==> src/rtl/console_writer_if.sv <==
// +----------------------------------------------------------------------+
// | console_writer_if: CPU push port plus console stb/ack write bus.    |
// | Revision: 1.0                                                        |
// +----------------------------------------------------------------------+
`default_nettype none

interface console_writer_if;
  logic        push;
  logic [7:0]  push_data;
  logic        full;
  logic        empty;
  logic        busy;
  logic        wb_stb;
  logic [31:0] wb_data;
  logic        wb_ack;
  logic        wb_stall;
  logic        overflow;
  logic        timeout;

  modport master (
    input  push, push_data, wb_ack, wb_stall,
    output full, empty, busy, wb_stb, wb_data, overflow, timeout
  );

  modport slave (
    output push, push_data, wb_ack, wb_stall,
    input  full, empty, busy, wb_stb, wb_data, overflow, timeout
  );
endinterface

`default_nettype wire

==> src/rtl/console_writer.sv <==
// +----------------------------------------------------------------------+
// | console_writer: FIFO-buffered single-beat console write initiator.  |
// | Optional macro CONSOLE_WRITER_CRLF_EN expands 0x0A into 0x0D,0x0A.  |
// | Revision: 1.0                                                        |
// +----------------------------------------------------------------------+
`default_nettype none

module console_writer #(
  parameter int DEPTH          = 8,
  parameter int TIMEOUT_CYCLES = 64
) (
  input  logic             clk,
  input  logic             rst,
  console_writer_if.master bus
);
  localparam int AW = $clog2(DEPTH);
  localparam int CW = AW + 1;
  localparam int TW = $clog2(TIMEOUT_CYCLES);
  localparam logic [CW-1:0] FULL_COUNT   = CW'(DEPTH);
  localparam logic [TW-1:0] TIMEOUT_LAST = TW'(TIMEOUT_CYCLES - 1);

  localparam logic [0:0] S_IDLE = 1'b0;
  localparam logic [0:0] S_WAIT = 1'b1;

  logic [7:0]    mem [DEPTH];
  logic [AW-1:0] wr_ptr;
  logic [AW-1:0] rd_ptr;
  logic [CW-1:0] count;
  logic [0:0]    state;
  logic [TW-1:0] timer;
  logic          stb;
  logic [31:0]   data;
  logic          overflow;
  logic          timeout;

  logic          fifo_full;
  logic          fifo_empty;
  logic          do_push;
  logic          do_pop;
  logic          issue;
  logic          expire;
  logic [7:0]    head;
  logic [7:0]    tx_byte;

  assign fifo_full  = (count == FULL_COUNT);
  assign fifo_empty = (count == '0);
  assign head       = mem[rd_ptr];
  assign do_push    = bus.push && !fifo_full;

`ifdef CONSOLE_WRITER_CRLF_EN
  logic cr_sent;
  logic insert_cr;

  always_comb begin
    issue     = (state == S_IDLE) && !fifo_empty && !bus.wb_stall;
    expire    = (state == S_WAIT) && !bus.wb_ack && (timer == TIMEOUT_LAST);
    insert_cr = (head == 8'h0A) && !cr_sent;
    tx_byte   = insert_cr ? 8'h0D : head;
    // A lost CR drops its LF too, so the pair never emits half a newline
    do_pop    = (issue && !insert_cr) || (expire && cr_sent);
  end

  always_ff @(posedge clk) begin
    if (rst) begin
      cr_sent <= 1'b0;
    end else if (issue) begin
      cr_sent <= insert_cr;
    end else if (expire && cr_sent) begin
      cr_sent <= 1'b0;
    end
  end
`else
  always_comb begin
    issue   = (state == S_IDLE) && !fifo_empty && !bus.wb_stall;
    expire  = (state == S_WAIT) && !bus.wb_ack && (timer == TIMEOUT_LAST);
    tx_byte = head;
    do_pop  = issue;
  end
`endif

  always_ff @(posedge clk) begin
    if (do_push) begin
      mem[wr_ptr] <= bus.push_data;
    end
  end

  always_ff @(posedge clk) begin
    if (rst) begin
      wr_ptr   <= '0;
      rd_ptr   <= '0;
      count    <= '0;
      overflow <= 1'b0;
    end else begin
      if (do_push) wr_ptr <= wr_ptr + 1'b1;
      if (do_pop)  rd_ptr <= rd_ptr + 1'b1;
      if (bus.push && fifo_full) overflow <= 1'b1;
      if (do_push && !do_pop) begin
        count <= count + 1'b1;
      end else if (!do_push && do_pop) begin
        count <= count - 1'b1;
      end
    end
  end

  always_ff @(posedge clk) begin
    if (rst) begin
      state   <= S_IDLE;
      timer   <= '0;
      stb     <= 1'b0;
      data    <= '0;
      timeout <= 1'b0;
    end else begin
      stb <= 1'b0;
      if (state == S_IDLE) begin
        if (issue) begin
          stb   <= 1'b1;
          data  <= {24'b0, tx_byte};
          timer <= '0;
          state <= S_WAIT;
        end
      end else begin
        // Ack is honoured on the strobe cycle itself as well
        if (bus.wb_ack) begin
          state <= S_IDLE;
        end else if (timer == TIMEOUT_LAST) begin
          timeout <= 1'b1;
          state   <= S_IDLE;
        end else begin
          timer <= timer + 1'b1;
        end
      end
    end
  end

  assign bus.full     = fifo_full;
  assign bus.empty    = fifo_empty;
  assign bus.busy     = (state != S_IDLE) || !fifo_empty;
  assign bus.wb_stb   = stb;
  assign bus.wb_data  = data;
  assign bus.overflow = overflow;
  assign bus.timeout  = timeout;
endmodule

`default_nettype wire

==> src/flat_wrapper.sv <==
// flat-port wrapper written by rule: the top's interface ports become plain ports
module console_writer_flat 
#(
  parameter int DEPTH          = 8,
  parameter int TIMEOUT_CYCLES = 64
)
  (clk, rst, bus_push, bus_push_data, bus_wb_ack, bus_wb_stall, bus_full, bus_empty, bus_busy, bus_wb_stb, bus_wb_data, bus_overflow, bus_timeout);
  console_writer_if bus_i ();
  input  logic clk;
  input  logic rst;
  input wire logic [$bits(bus_i.push)-1:0] bus_push;
  input wire logic [$bits(bus_i.push_data)-1:0] bus_push_data;
  input wire logic [$bits(bus_i.wb_ack)-1:0] bus_wb_ack;
  input wire logic [$bits(bus_i.wb_stall)-1:0] bus_wb_stall;
  output wire logic [$bits(bus_i.full)-1:0] bus_full;
  output wire logic [$bits(bus_i.empty)-1:0] bus_empty;
  output wire logic [$bits(bus_i.busy)-1:0] bus_busy;
  output wire logic [$bits(bus_i.wb_stb)-1:0] bus_wb_stb;
  output wire logic [$bits(bus_i.wb_data)-1:0] bus_wb_data;
  output wire logic [$bits(bus_i.overflow)-1:0] bus_overflow;
  output wire logic [$bits(bus_i.timeout)-1:0] bus_timeout;
  assign bus_i.push = bus_push;
  assign bus_i.push_data = bus_push_data;
  assign bus_i.wb_ack = bus_wb_ack;
  assign bus_i.wb_stall = bus_wb_stall;
  assign bus_full = bus_i.full;
  assign bus_empty = bus_i.empty;
  assign bus_busy = bus_i.busy;
  assign bus_wb_stb = bus_i.wb_stb;
  assign bus_wb_data = bus_i.wb_data;
  assign bus_overflow = bus_i.overflow;
  assign bus_timeout = bus_i.timeout;
  console_writer #(.DEPTH(DEPTH), .TIMEOUT_CYCLES(TIMEOUT_CYCLES)) u_core (.clk(clk), .rst(rst), .bus(bus_i));
endmodule
==> config.mk <==
export PLATFORM = asap7
export DESIGN_NAME = console_writer_flat
export DESIGN_NICKNAME = d
export VERILOG_FILES = /design/src/rtl/console_writer_if.sv /design/src/rtl/console_writer.sv /design/src/flat_wrapper.sv
export SDC_FILE = /design/constraint.sdc
export NUM_CORES = 1
export LEC_CHECK = 0
export BUFFER_PORTS_ARGS = -buffer_cell BUFx2_ASAP7_75t_R
export CAP_MARGIN = 0
export CORE_MARGIN = 2.5
export CORE_UTILIZATION = 53
export CORNER = BC
export DETAILED_ROUTE_END_ITERATION = 8
export PLACE_DENSITY = 0.82
export SLEW_MARGIN = 20
export SYNTH_ARGS = -nofsm -noshare
export SYNTH_HDL_FRONTEND = slang
export SYNTH_SLANG_ARGS = --single-unit
==> constraint.sdc <==
# times in ps, capacitances in fF
create_clock -name clk -period 220 [get_ports clk]
set_input_delay 44 -clock clk [delete_from_list [all_inputs] [get_ports clk]]
set_output_delay 44 -clock clk [all_outputs]
set_load 1 [all_outputs]
==> results of run 1 <==
==> through the flow <==
stage | std cells | hold slack, ps | cell area, µm² | setup WS (ps) | utilization
final | 613 | 5.343 | 68.09 | 6.097 | 0.5751
after global routing | 613 | 2.491 | 68.09 | 0.003192 | 0.5751
after CTS | 613 | 3.033 | 68.09 | 3.158 | 0.5751
after detailed placement | 597 | 36.42 | 65.64 | 15.93 | 0.5544
after global placement | 597 | 36.38 | 65.64 | 21.00 | 0.5544
after floorplan | 533 | 34.96 | 65.61 | 4.759 | -
==> area by class of cell <==
cell class | instances | area, µm² | share of cell area
inverter | 60 | 2.639 | 0.03876
tie | 24 | 1.050 | 0.01542
sequential | 92 | 26.87 | 0.3946
tap | 80 | 2.333 | 0.03426
clock buffer | 14 | 2.260 | 0.03319
clock inverter | 2 | 0.1895 | 0.002784
timing repair buffer | 42 | 3.353 | 0.04925
multi-input combinational | 299 | 29.39 | 0.4317
==> flip-flops by register name, summed over array words and instances (netlist names) <==
signal               flops
u_core.bus.wb_data       8
u_core.rd_ptr            3
u_core.count             4
u_core.timer             6
u_core.bus.overflow      1
u_core.mem              64
u_core.wr_ptr            3
u_core.state             1
u_core.bus.timeout       1
u_core.bus.wb_stb        1
==> worst paths after layout <==
| path | end | cells after the start | startpoint |
|---|---|---|---|
| hold / removal | u_core.bus.timeout$_SDFFE_PP0P_ | 2 | rst |
| setup reg to reg | u_core.count[2]$_SDFFE_PP0P_ | 8 | u_core.count[2]$_SDFFE_PP0P_ |
| setup / recovery | bus_busy | 4 | u_core.count[0]$_SDFFE_PP0P_ |
| hold reg to reg | u_core.bus.timeout$_SDFFE_PP0P_ | 1 | u_core.bus.timeout$_SDFFE_PP0P_ |
==> synth_stat cells (3+ instances only) <==
library cell | number | area (µm²)
OA21x2 | 12 | 1.225
OA211x2 | 35 | 4.082
OAI21x1 | 4 | 0.4666
AO32x1 | 8 | 0.9331
DFFHQNx1 | 92 | 26.83
AO21x2 | 10 | 1.021
NAND2x1 | 48 | 4.199
OR3x1 | 23 | 2.012
BUFx2 | 39 | 2.843
AND2x2 | 12 | 1.050
INVx1 | 59 | 2.581
BUFx6f | 8 | 1.166
XNOR2x2 | 5 | 0.8019
BUFx3 | 7 | 0.6124
BUFx12f | 4 | 1.050
AO21x1 | 52 | 4.549
AND3x1 | 6 | 0.5249
AND4x1 | 5 | 0.5103
NOR2x1 | 60 | 5.249
OR4x1 | 4 | 0.4082
OR5x1 | 3 | 0.3499
==> layout by cell type (no fill, tap or decap), drive strengths merged <==
| cell | synthesis | routed |
|---|---|---|
| AND2 | 12 | 12 |
| OAI21 | 4 | 4 |
| INV | 60 | 62 |
| OR3 | 23 | 23 |
| BUF | 58 | 56 |
| OA21 | 12 | 12 |
| NAND3 | 1 | 1 |
| AO21 | 62 | 62 |
| OR5 | 3 | 3 |
| OR4 | 4 | 4 |
| TIELO | 1 | 24 |
| AOI211 | 1 | 1 |
| OA211 | 35 | 35 |
| XOR2 | 2 | 2 |
| AOI21 | 1 | 1 |
| OR2 | 2 | 2 |
| AO32 | 8 | 8 |
| XNOR2 | 6 | 6 |
| NOR3 | 1 | 1 |
| NAND2 | 48 | 48 |
| DFFHQN | 92 | 92 |
| AND4 | 7 | 7 |
| NOR2 | 60 | 60 |
| AND3 | 6 | 6 |
| FA | 1 | 1 |
==> kinds of logic (layout without fill, tap and decap cells) <==
group,count (synthesis),count (layout)
AOI/OAI and AO/OA,123,123
other,1,24
and+or+nand+nor,167,167
adders and majority gates,1,1
buffers and inverters,118,118
xor gates and xnor gates,8,8
DFF,92,92
==> power breakdown <==
part	switching, mW	total [mW]	internal (mW)
Clock	0.225	0.502	0.277
Combinational	0.480	1.06	0.575
Sequential	0.165	1.17	1.01
Total	0.870	2.73	1.86
==> per-layer routing <==
metal | share of wire | track usage
M3 | 0.48 | 0.1057
M2 | 0.39 | 0.1136
M4 | 0.087 | 0.01787
M6 | 0 | 0
M5 | 0.035 | 0.01971
M7 | 0 | 0
==> critical path, stage by stage (launching register included) <==
cell and delay, ps:
DFFHQNx1 53, AND4x1 29, BUFx3 18, NAND2x1 6
BUFx2 14
==> flow_metrics.env, run 1 <==
export IMPL_run_status="finished clean"
export IMPL_synth_seq_area_share=0.4154
export IMPL_min_path_type="in2reg"
export IMPL_setup_worst_path_class="reg2out"
export IMPL_fmax_ghz=4.675
export IMPL_arrival_ps=170
export IMPL_count_of_endpoints_failing_hold_in_the_final_timing_report=0
export IMPL_tritoncts_clock_tree="built"
export IMPL_route_antenna_remaining_nets=0
export IMPL_design_die_area_um2=257.2
export IMPL_cts_hold_buffers=0
export IMPL_post_synth_cell_area_avg_um2=0.1266
export IMPL_detailroute_wirelength_m4_um=98
export IMPL_fillCellCount=615
export IMPL_starting_density_of_the_core=0.5454
export IMPL_worst_r2r_setup_slack_ps=17
export IMPL_diodes=0
export IMPL_chipWidth_um=16.04
export IMPL_clock_root_buffer="BUFx4"
export IMPL_drcViolationCount=0
export IMPL_global_route_overflow_total=0
export IMPL_setup_repair_after_global_routing_missed_its_margin="no"
export IMPL_layout_drive_gt1_share=0.2702
export IMPL_synth_adder_area_share=0.003161
export IMPL_detailedPlacementHpwl_um=800.8
export IMPL_drt_first_iter_violations=80
export IMPL_vias_in_the_first_global_route=3792
export IMPL_port_buffer_count=26
export IMPL_synth_simple_area_share=0.2373
export IMPL_ys_flop_type="DFFHQNx1"
export IMPL_p_per_area_nw_per_um2=40110
export IMPL_syn_to_final_growth_pct=5.441
export IMPL_synthesized_flop_and_latch_total=92
export IMPL_core_um2=118.4
export IMPL_drt_vias_per_instance=6.560
export IMPL_setup_viol=0
export IMPL_maximum_number_of_pins_on_one_net_before_global_route_repair=41
export IMPL_gp_congestion=0.5227
export IMPL_startpoint_type="flop"
export IMPL_max_slew_worst_pin_slew_ps=72.71
export IMPL_synth_comb_area_leader="simple AND/OR/NAND/NOR gates"
export IMPL_groute_usage_overall=0.05292
export IMPL_mappedNetlistArea_um2=64.58
export IMPL_synth_xor_xnor_area_share=0.02009
export IMPL_critical_path_max_fanout=4
export IMPL_finalWorstPathRequiredPeriod_ps=213.9
export IMPL_fin_worst_skew_ps=3.243
export IMPL_io_pins=51
export IMPL_cts_post_setup_buffers_inserted=0
export IMPL_report_power_total_mw=2.731
export IMPL_detail_route_wirelength_m2_um=440
export IMPL_die_height_um=16.04
export IMPL_drtPass1Iterations=3
export IMPL_postSynthCellCount=510
export IMPL_finalMaxSlewViolations=0
export IMPL_cts_num_sinks=92
export IMPL_synth_async_reset_ratio=0
export IMPL_setup_tns_final_ps=0
export IMPL_wl_per_cell_um=1.829
export IMPL_critical_path_required_ps=176
export IMPL_cts_max_path_buffers=2
export IMPL_yosysWarningCount=1
export IMPL_irDropWorstVdd_v=0.01899
export IMPL_power_leakage_nw=42.91
export IMPL_vias_after_detailed_routing=4021
export IMPL_grt_pass1_wl_um=1809
export IMPL_detailroute_wirelength_m3_um=543
export IMPL_maxCapViolCount=0
export IMPL_htree_num_levels=3
export IMPL_post_layout_nets=542
export IMPL_slew_headroom=0.7728
export IMPL_ys_types=33
export IMPL_min_period_over_period=0.9723
export IMPL_synth_compound_gate_area_share=0.1946
export IMPL_wl_um=1121
export IMPL_rows=40
export IMPL_post_cts_resized=0
export IMPL_clkTransAtPathRegs_ps=20
export IMPL_numCtsBuffers=9
export IMPL_end_kind="primary output"
export IMPL_clk_latency_ps=49
Power figures use the tool's default switching activity.
==> run 2, diff against run 1 <==
- CELL_PAD_IN_SITES_DETAIL_PLACEMENT: default -> 2
- CELL_PAD_IN_SITES_GLOBAL_PLACEMENT: default -> 2
- CORE_UTILIZATION: 53 -> 35
- PLACE_DENSITY: 0.82 -> 0.83
==> flow_metrics.env, run 2 (synthesized netlist as in run 1, its figures left out) <==
export IMPL_vias_in_the_first_global_route=4191
export IMPL_die_height_um=18.58
export IMPL_clkTransAtPathRegs_ps=23
export IMPL_drtPass1Iterations=4
export IMPL_tritoncts_clock_tree="built"
export IMPL_numCtsBuffers=9
export IMPL_max_stage_delay_ps=53
export IMPL_count_of_endpoints_failing_hold_in_the_final_timing_report=0
export IMPL_area_taken_by_flip_flops_and_latches_um2=26.89
export IMPL_htree_num_levels=3
export IMPL_layout_drive_gt1_share=0.2801
export IMPL_maxCapViolCount=0
export IMPL_wl_um=1418
export IMPL_critical_path_required_ps=176
export IMPL_timing_critical_path_max_delay_family="flip-flops"
export IMPL_route_antenna_remaining_nets=0
export IMPL_drt_vias_per_instance=6.545
export IMPL_p_per_area_nw_per_um2=39350
export IMPL_diodes=0
export IMPL_leading_cell_type_in_the_layout_fill_and_taps_excluded="DFFHQNx1"
export IMPL_slew_headroom=0.7513
export IMPL_fillCellCount=1080
export IMPL_vias_after_detailed_routing=4169
export IMPL_groute_usage_overall=0.04923
export IMPL_io_pins=51
export IMPL_drt_first_iter_violations=65
export IMPL_detailedPlacementHpwl_um=1010
export IMPL_cts_num_sinks=92
export IMPL_port_buffer_count=26
export IMPL_cp_cell_instances="AND4x1, BUFx3, NAND2x1, BUFx2"
export IMPL_commonest_cells_after_routing_fill_and_taps_aside="88 x DFFHQNx1, 60 x NOR2x1, 59 x INVx1, 52 x AO21x1, 48 x NAND2x1"
export IMPL_post_layout_nets=548
export IMPL_startpoint_type="flop"
export IMPL_max_slew_worst_pin_slew_ps=79.60
export IMPL_grt_pass1_wl_um=2156
export IMPL_fmax_ghz=4.696
export IMPL_rows=49
export IMPL_multiInputGateArea_um2=29.39
export IMPL_end_kind="primary output"
export IMPL_global_route_overflow_total=0
export IMPL_setup_worst_path_class="reg2out"
export IMPL_run_status="finished clean"
export IMPL_finalMaxSlewViolations=0
export IMPL_cts_hold_buffers=0
export IMPL_irDropWorstVdd_v=0.007837
export IMPL_drcViolationCount=0
export IMPL_cp_buffers_inverters=2
export IMPL_finish_instance_area_um2=69.07
export IMPL_power_leakage_nw=43.45
export IMPL_placed_cell_area_um2=66.63
export IMPL_largest_reg_flops=64
export IMPL_wl_per_cell_um=2.226
export IMPL_min_path_type="in2reg"
export IMPL_chipWidth_um=18.58
export IMPL_critical_path_max_fanout=4
export IMPL_top_register="u_core.mem"
export IMPL_setup_tns_final_ps=0
export IMPL_syn_to_final_growth_pct=6.954
export IMPL_setup_repair_after_global_routing_missed_its_margin="no"
export IMPL_fin_worst_skew_ps=3.768
export IMPL_min_period_over_period=0.9679
export IMPL_clk_latency_ps=50
export IMPL_arrival_ps=169
export IMPL_starting_density_of_the_core=0.3616
export IMPL_core_um2=178.6
export IMPL_fin_hold_ws_ps=3.982
export IMPL_clock_root_buffer="BUFx4"
export IMPL_setup_viol=0
export IMPL_finalWorstPathRequiredPeriod_ps=212.9
export IMPL_cts_max_path_buffers=2
export IMPL_design_die_area_um2=345.3
export IMPL_maximum_number_of_pins_on_one_net_before_global_route_repair=21
export IMPL_gp_congestion=0.5241
export IMPL_critical_path_slowest_cell="DFFHQNx2"
-- run 2: cell count changes in the layout (fill, tap and decap cells not counted) --
| cell | change |
|---|---|
| BUFx3 | +3 |
| BUFx12 | -1 |
| BUFx6f | +3 |
| BUFx24 | -1 |
| INVx3 | +1 |
| CKINVDCx5p33 | +1 |
| INVx5 | +1 |
| DFFHQNx2 | +1 |
| BUFx4f | -2 |
| DFFHQNx1 | -1 |
| INVx8 | +1 |
-- run 2: power breakdown --
group          internal (mW)  switching [mW]
clock                  0.182           0.254
sequential              1.01           0.180
combinational          0.600           0.492
-- run 2: cell type report --
| cell class | count | area share |
|---|---|---|
| Multi-Input combinational cell | 299 | 0.4256 |
| Sequential cell | 92 | 0.3893 |
| Timing Repair Buffer | 48 | 0.05869 |
| Tap cell | 98 | 0.04138 |
| Inverter | 60 | 0.03821 |
| Clock buffer | 10 | 0.01963 |
| Tie cell | 24 | 0.01520 |
| Clock inverter | 6 | 0.01203 |
-- run 2: stage by stage --
step | utilization | worst slack, ps | cells | power, mW
2_1_floorplan | - | 4.759 | 533 | 2.176
3_3_place_gp | 0.3731 | 20.04 | 619 | 2.272
3_5_place_dp | 0.3731 | 14.72 | 619 | 2.302
4_1_cts | 0.3853 | 0.3083 | 635 | 2.721
5_1_grt | 0.3867 | 0.05436 | 637 | 2.815
6_report | 0.3867 | 7.054 | 637 | 2.718
-- run 2: path summary, 6_finish.rpt --
check / startpoint / to / slack, ps / cells after the start
max: u_core.count[0]$_SDFFE_PP0P_ / bus_busy / 7 / 4
min: rst / u_core.bus.timeout$_SDFFE_PP0P_ / 4 / 2
max reg2reg: u_core.count[1]$_SDFFE_PP0P_ / u_core.count[2]$_SDFFE_PP0P_ / 14 / 9
min reg2reg: u_core.bus.timeout$_SDFFE_PP0P_ / u_core.bus.timeout$_SDFFE_PP0P_ / 38 / 1
-- run 2: what timing repair did --
action	in CTS	in global routing
gates resized for setup	0	1
endpoints found under the setup margin	0	1
setup buffers	0	2
-- run 2: layer usage --
| metal | GRT usage | routed length (µm) |
|---|---|---|
| M7 | 0 | 0 |
| M6 | 0 | 0 |
| M5 | 0.01825 | 47 |
| M4 | 0.01336 | 85 |
| M3 | 0.1043 | 707 |
| M2 | 0.1018 | 578 |
==> run 3, diff against run 2 <==
- REMOVE_ABC_BUFFERS: default -> 1
==> flow_metrics.env, run 3 (synthesized netlist as in run 1, its figures left out) <==
export IMPL_run_status="finished clean"
export IMPL_drtPass1Iterations=4
export IMPL_diodes=0
export IMPL_wl_um=1377
export IMPL_cts_num_sinks=92
export IMPL_top_register="u_core.mem"
export IMPL_critical_path_max_fanout=5
export IMPL_drt_first_iter_violations=146
export IMPL_starting_density_of_the_core=0.3616
export IMPL_place_inst=615
export IMPL_cp_startpoint="u_core.count[1]$_SDFFE_PP0P_"
export IMPL_layout_drive_gt1_share=0.2720
export IMPL_leading_cell_type_in_the_layout_fill_and_taps_excluded="DFFHQNx1"
export IMPL_cp_buffers_inverters=2
export IMPL_setup_viol=0
export IMPL_fin_hold_ws_ps=6.245
export IMPL_startpoint_type="flop"
export IMPL_design_die_area_um2=345.3
export IMPL_power_switching_uw=885.5
export IMPL_area_taken_by_flip_flops_and_latches_um2=26.89
export IMPL_critical_path_required_ps=176
export IMPL_critical_path_slowest_cell="DFFHQNx2"
export IMPL_finalWorstPathRequiredPeriod_ps=211.5
export IMPL_grt_pass1_wl_um=2133
export IMPL_p_per_area_nw_per_um2=39320
export IMPL_slew_headroom=0.7516
export IMPL_finalMaxSlewViolations=0
export IMPL_timing_critical_path_max_delay_family="flip-flops"
export IMPL_clkTransAtPathRegs_ps=20
export IMPL_max_stage_delay_ps=54
export IMPL_clock_group_share_of_total_power=0.155
export IMPL_min_path_type="in2reg"
export IMPL_syn_to_final_growth_pct=5.712
export IMPL_maximum_number_of_pins_on_one_net_before_global_route_repair=42
export IMPL_core_um2=178.6
export IMPL_vias_in_the_first_global_route=4171
export IMPL_fmax_ghz=4.729
export IMPL_largest_reg_flops=64
export IMPL_drt_vias_per_instance=6.567
export IMPL_p_comb_frac=0.406
export IMPL_swShare=0.3299
export IMPL_groute_usage_overall=0.04891
export IMPL_worstReg2RegStart="u_core.count[2]$_SDFFE_PP0P_"
export IMPL_arrival_ps=167
export IMPL_commonest_cells_after_routing_fill_and_taps_aside="88 x DFFHQNx1, 60 x NOR2x1, 59 x INVx1, 52 x AO21x1, 48 x NAND2x1"
export IMPL_multiInputGateArea_um2=29.39
export IMPL_wl_per_cell_um=2.182
export IMPL_drcViolationCount=0
export IMPL_io_pins=51
export IMPL_die_height_um=18.58
export IMPL_hold_start="rst"
export IMPL_count_of_endpoints_failing_hold_in_the_final_timing_report=0
export IMPL_maxCapViolCount=0
export IMPL_rows=49
export IMPL_post_layout_nets=544
export IMPL_min_period_over_period=0.9612
export IMPL_power_leakage_nw=42.62
export IMPL_max_slew_worst_pin_slew_ps=79.50
export IMPL_setup_repair_after_global_routing_missed_its_margin="no"
export IMPL_end_kind="primary output"
export IMPL_cellInternalPower_mw=1.799
export IMPL_route_antenna_remaining_nets=0
export IMPL_cts_max_path_buffers=2
export IMPL_cp_cell_instances="AND4x1, BUFx3, NAND2x1, BUFx2"
export IMPL_htree_num_levels=3
export IMPL_vias_after_detailed_routing=4144
export IMPL_setup_worst_path_class="reg2out"
export IMPL_clock_root_buffer="BUFx4"
export IMPL_layoutNonFillerInstCount=631
export IMPL_tritoncts_clock_tree="built"
export IMPL_clk_latency_ps=49
export IMPL_global_route_overflow_total=0
export IMPL_cts_hold_buffers=0
export IMPL_port_buffer_count=26
export IMPL_setup_tns_final_ps=0
export IMPL_fillCellCount=1084
export IMPL_chipWidth_um=18.58
export IMPL_numCtsBuffers=9
export IMPL_irDropWorstVdd_v=0.005825
export IMPL_power_sequential_fraction=0.438
export IMPL_fin_worst_skew_ps=3.205
export IMPL_gp_congestion=0.5044
export IMPL_detailedPlacementHpwl_um=948.3
==> run 3: cell count changes in the layout (fill, tap and decap cells not counted), sizes merged <==
cell     delta
BUF         -2
INV         -3
CKINVDC     -1
==> run 3: power by group through the flow <==
stage / clock network (mW) / registers, mW / logic, mW
after global routing: 0.439 / 1.19 / 1.15
after floorplan: 0 / 1.27 / 0.828
after CTS: 0.424 / 1.18 / 1.08
after global placement: 0 / 1.20 / 1.06
final: 0.417 / 1.18 / 1.09
after detailed placement: 0 / 1.20 / 1.08
==> run 3: layout make-up <==
type                    instances  share of cell area
multi-input cells             299              0.4306
flip-flops and latches         92              0.3938
repair buffers                 44             0.05254
well taps                      98             0.04186
inverters                      60             0.03866
clock buffers                  12             0.02435
tie cells                      24             0.01538
clock inverters                 2            0.002777
==> run 3: path summary, 6_finish.rpt <==
path	slack, ps	to	cells past startpoint
setup / recovery	9	bus_busy	4
hold / removal	6	u_core.bus.timeout$_SDFFE_PP0P_	2
setup reg to reg	14	u_core.count[2]$_SDFFE_PP0P_	8
hold reg to reg	37	u_core.bus.timeout$_SDFFE_PP0P_	1
==> run 3: stage by stage <==
stage	cell area, µm²	power [mW]	utilization	setup WS (ps)
finish	68.26	2.684	0.3822	8.527
global route	68.26	2.780	0.3822	1.592
CTS	68.06	2.685	0.3811	0.8586
detailed placement	66.19	2.282	0.3706	7.119
global placement	66.19	2.253	0.3706	16.41
floorplan	59.91	2.097	-	-62.00
==> run 3: what timing repair did <==
action,CTS,global route
cloned,0,0
pin swaps,0,1
resized for setup,1,2
setup endpoints to repair,1,1
setup buffers,0,2
==> run 3: per-layer routing <==
layer / global-route usage / wire length [µm] / vias to the layer above
M7: 0 / 0 / -
M5: 0.02069 / 48 / 0
M6: 0 / 0 / 0
M3: 0.1001 / 698 / 123
M2: 0.1015 / 543 / 2321
M1: - / - / 1661
M4: 0.01494 / 87 / 39
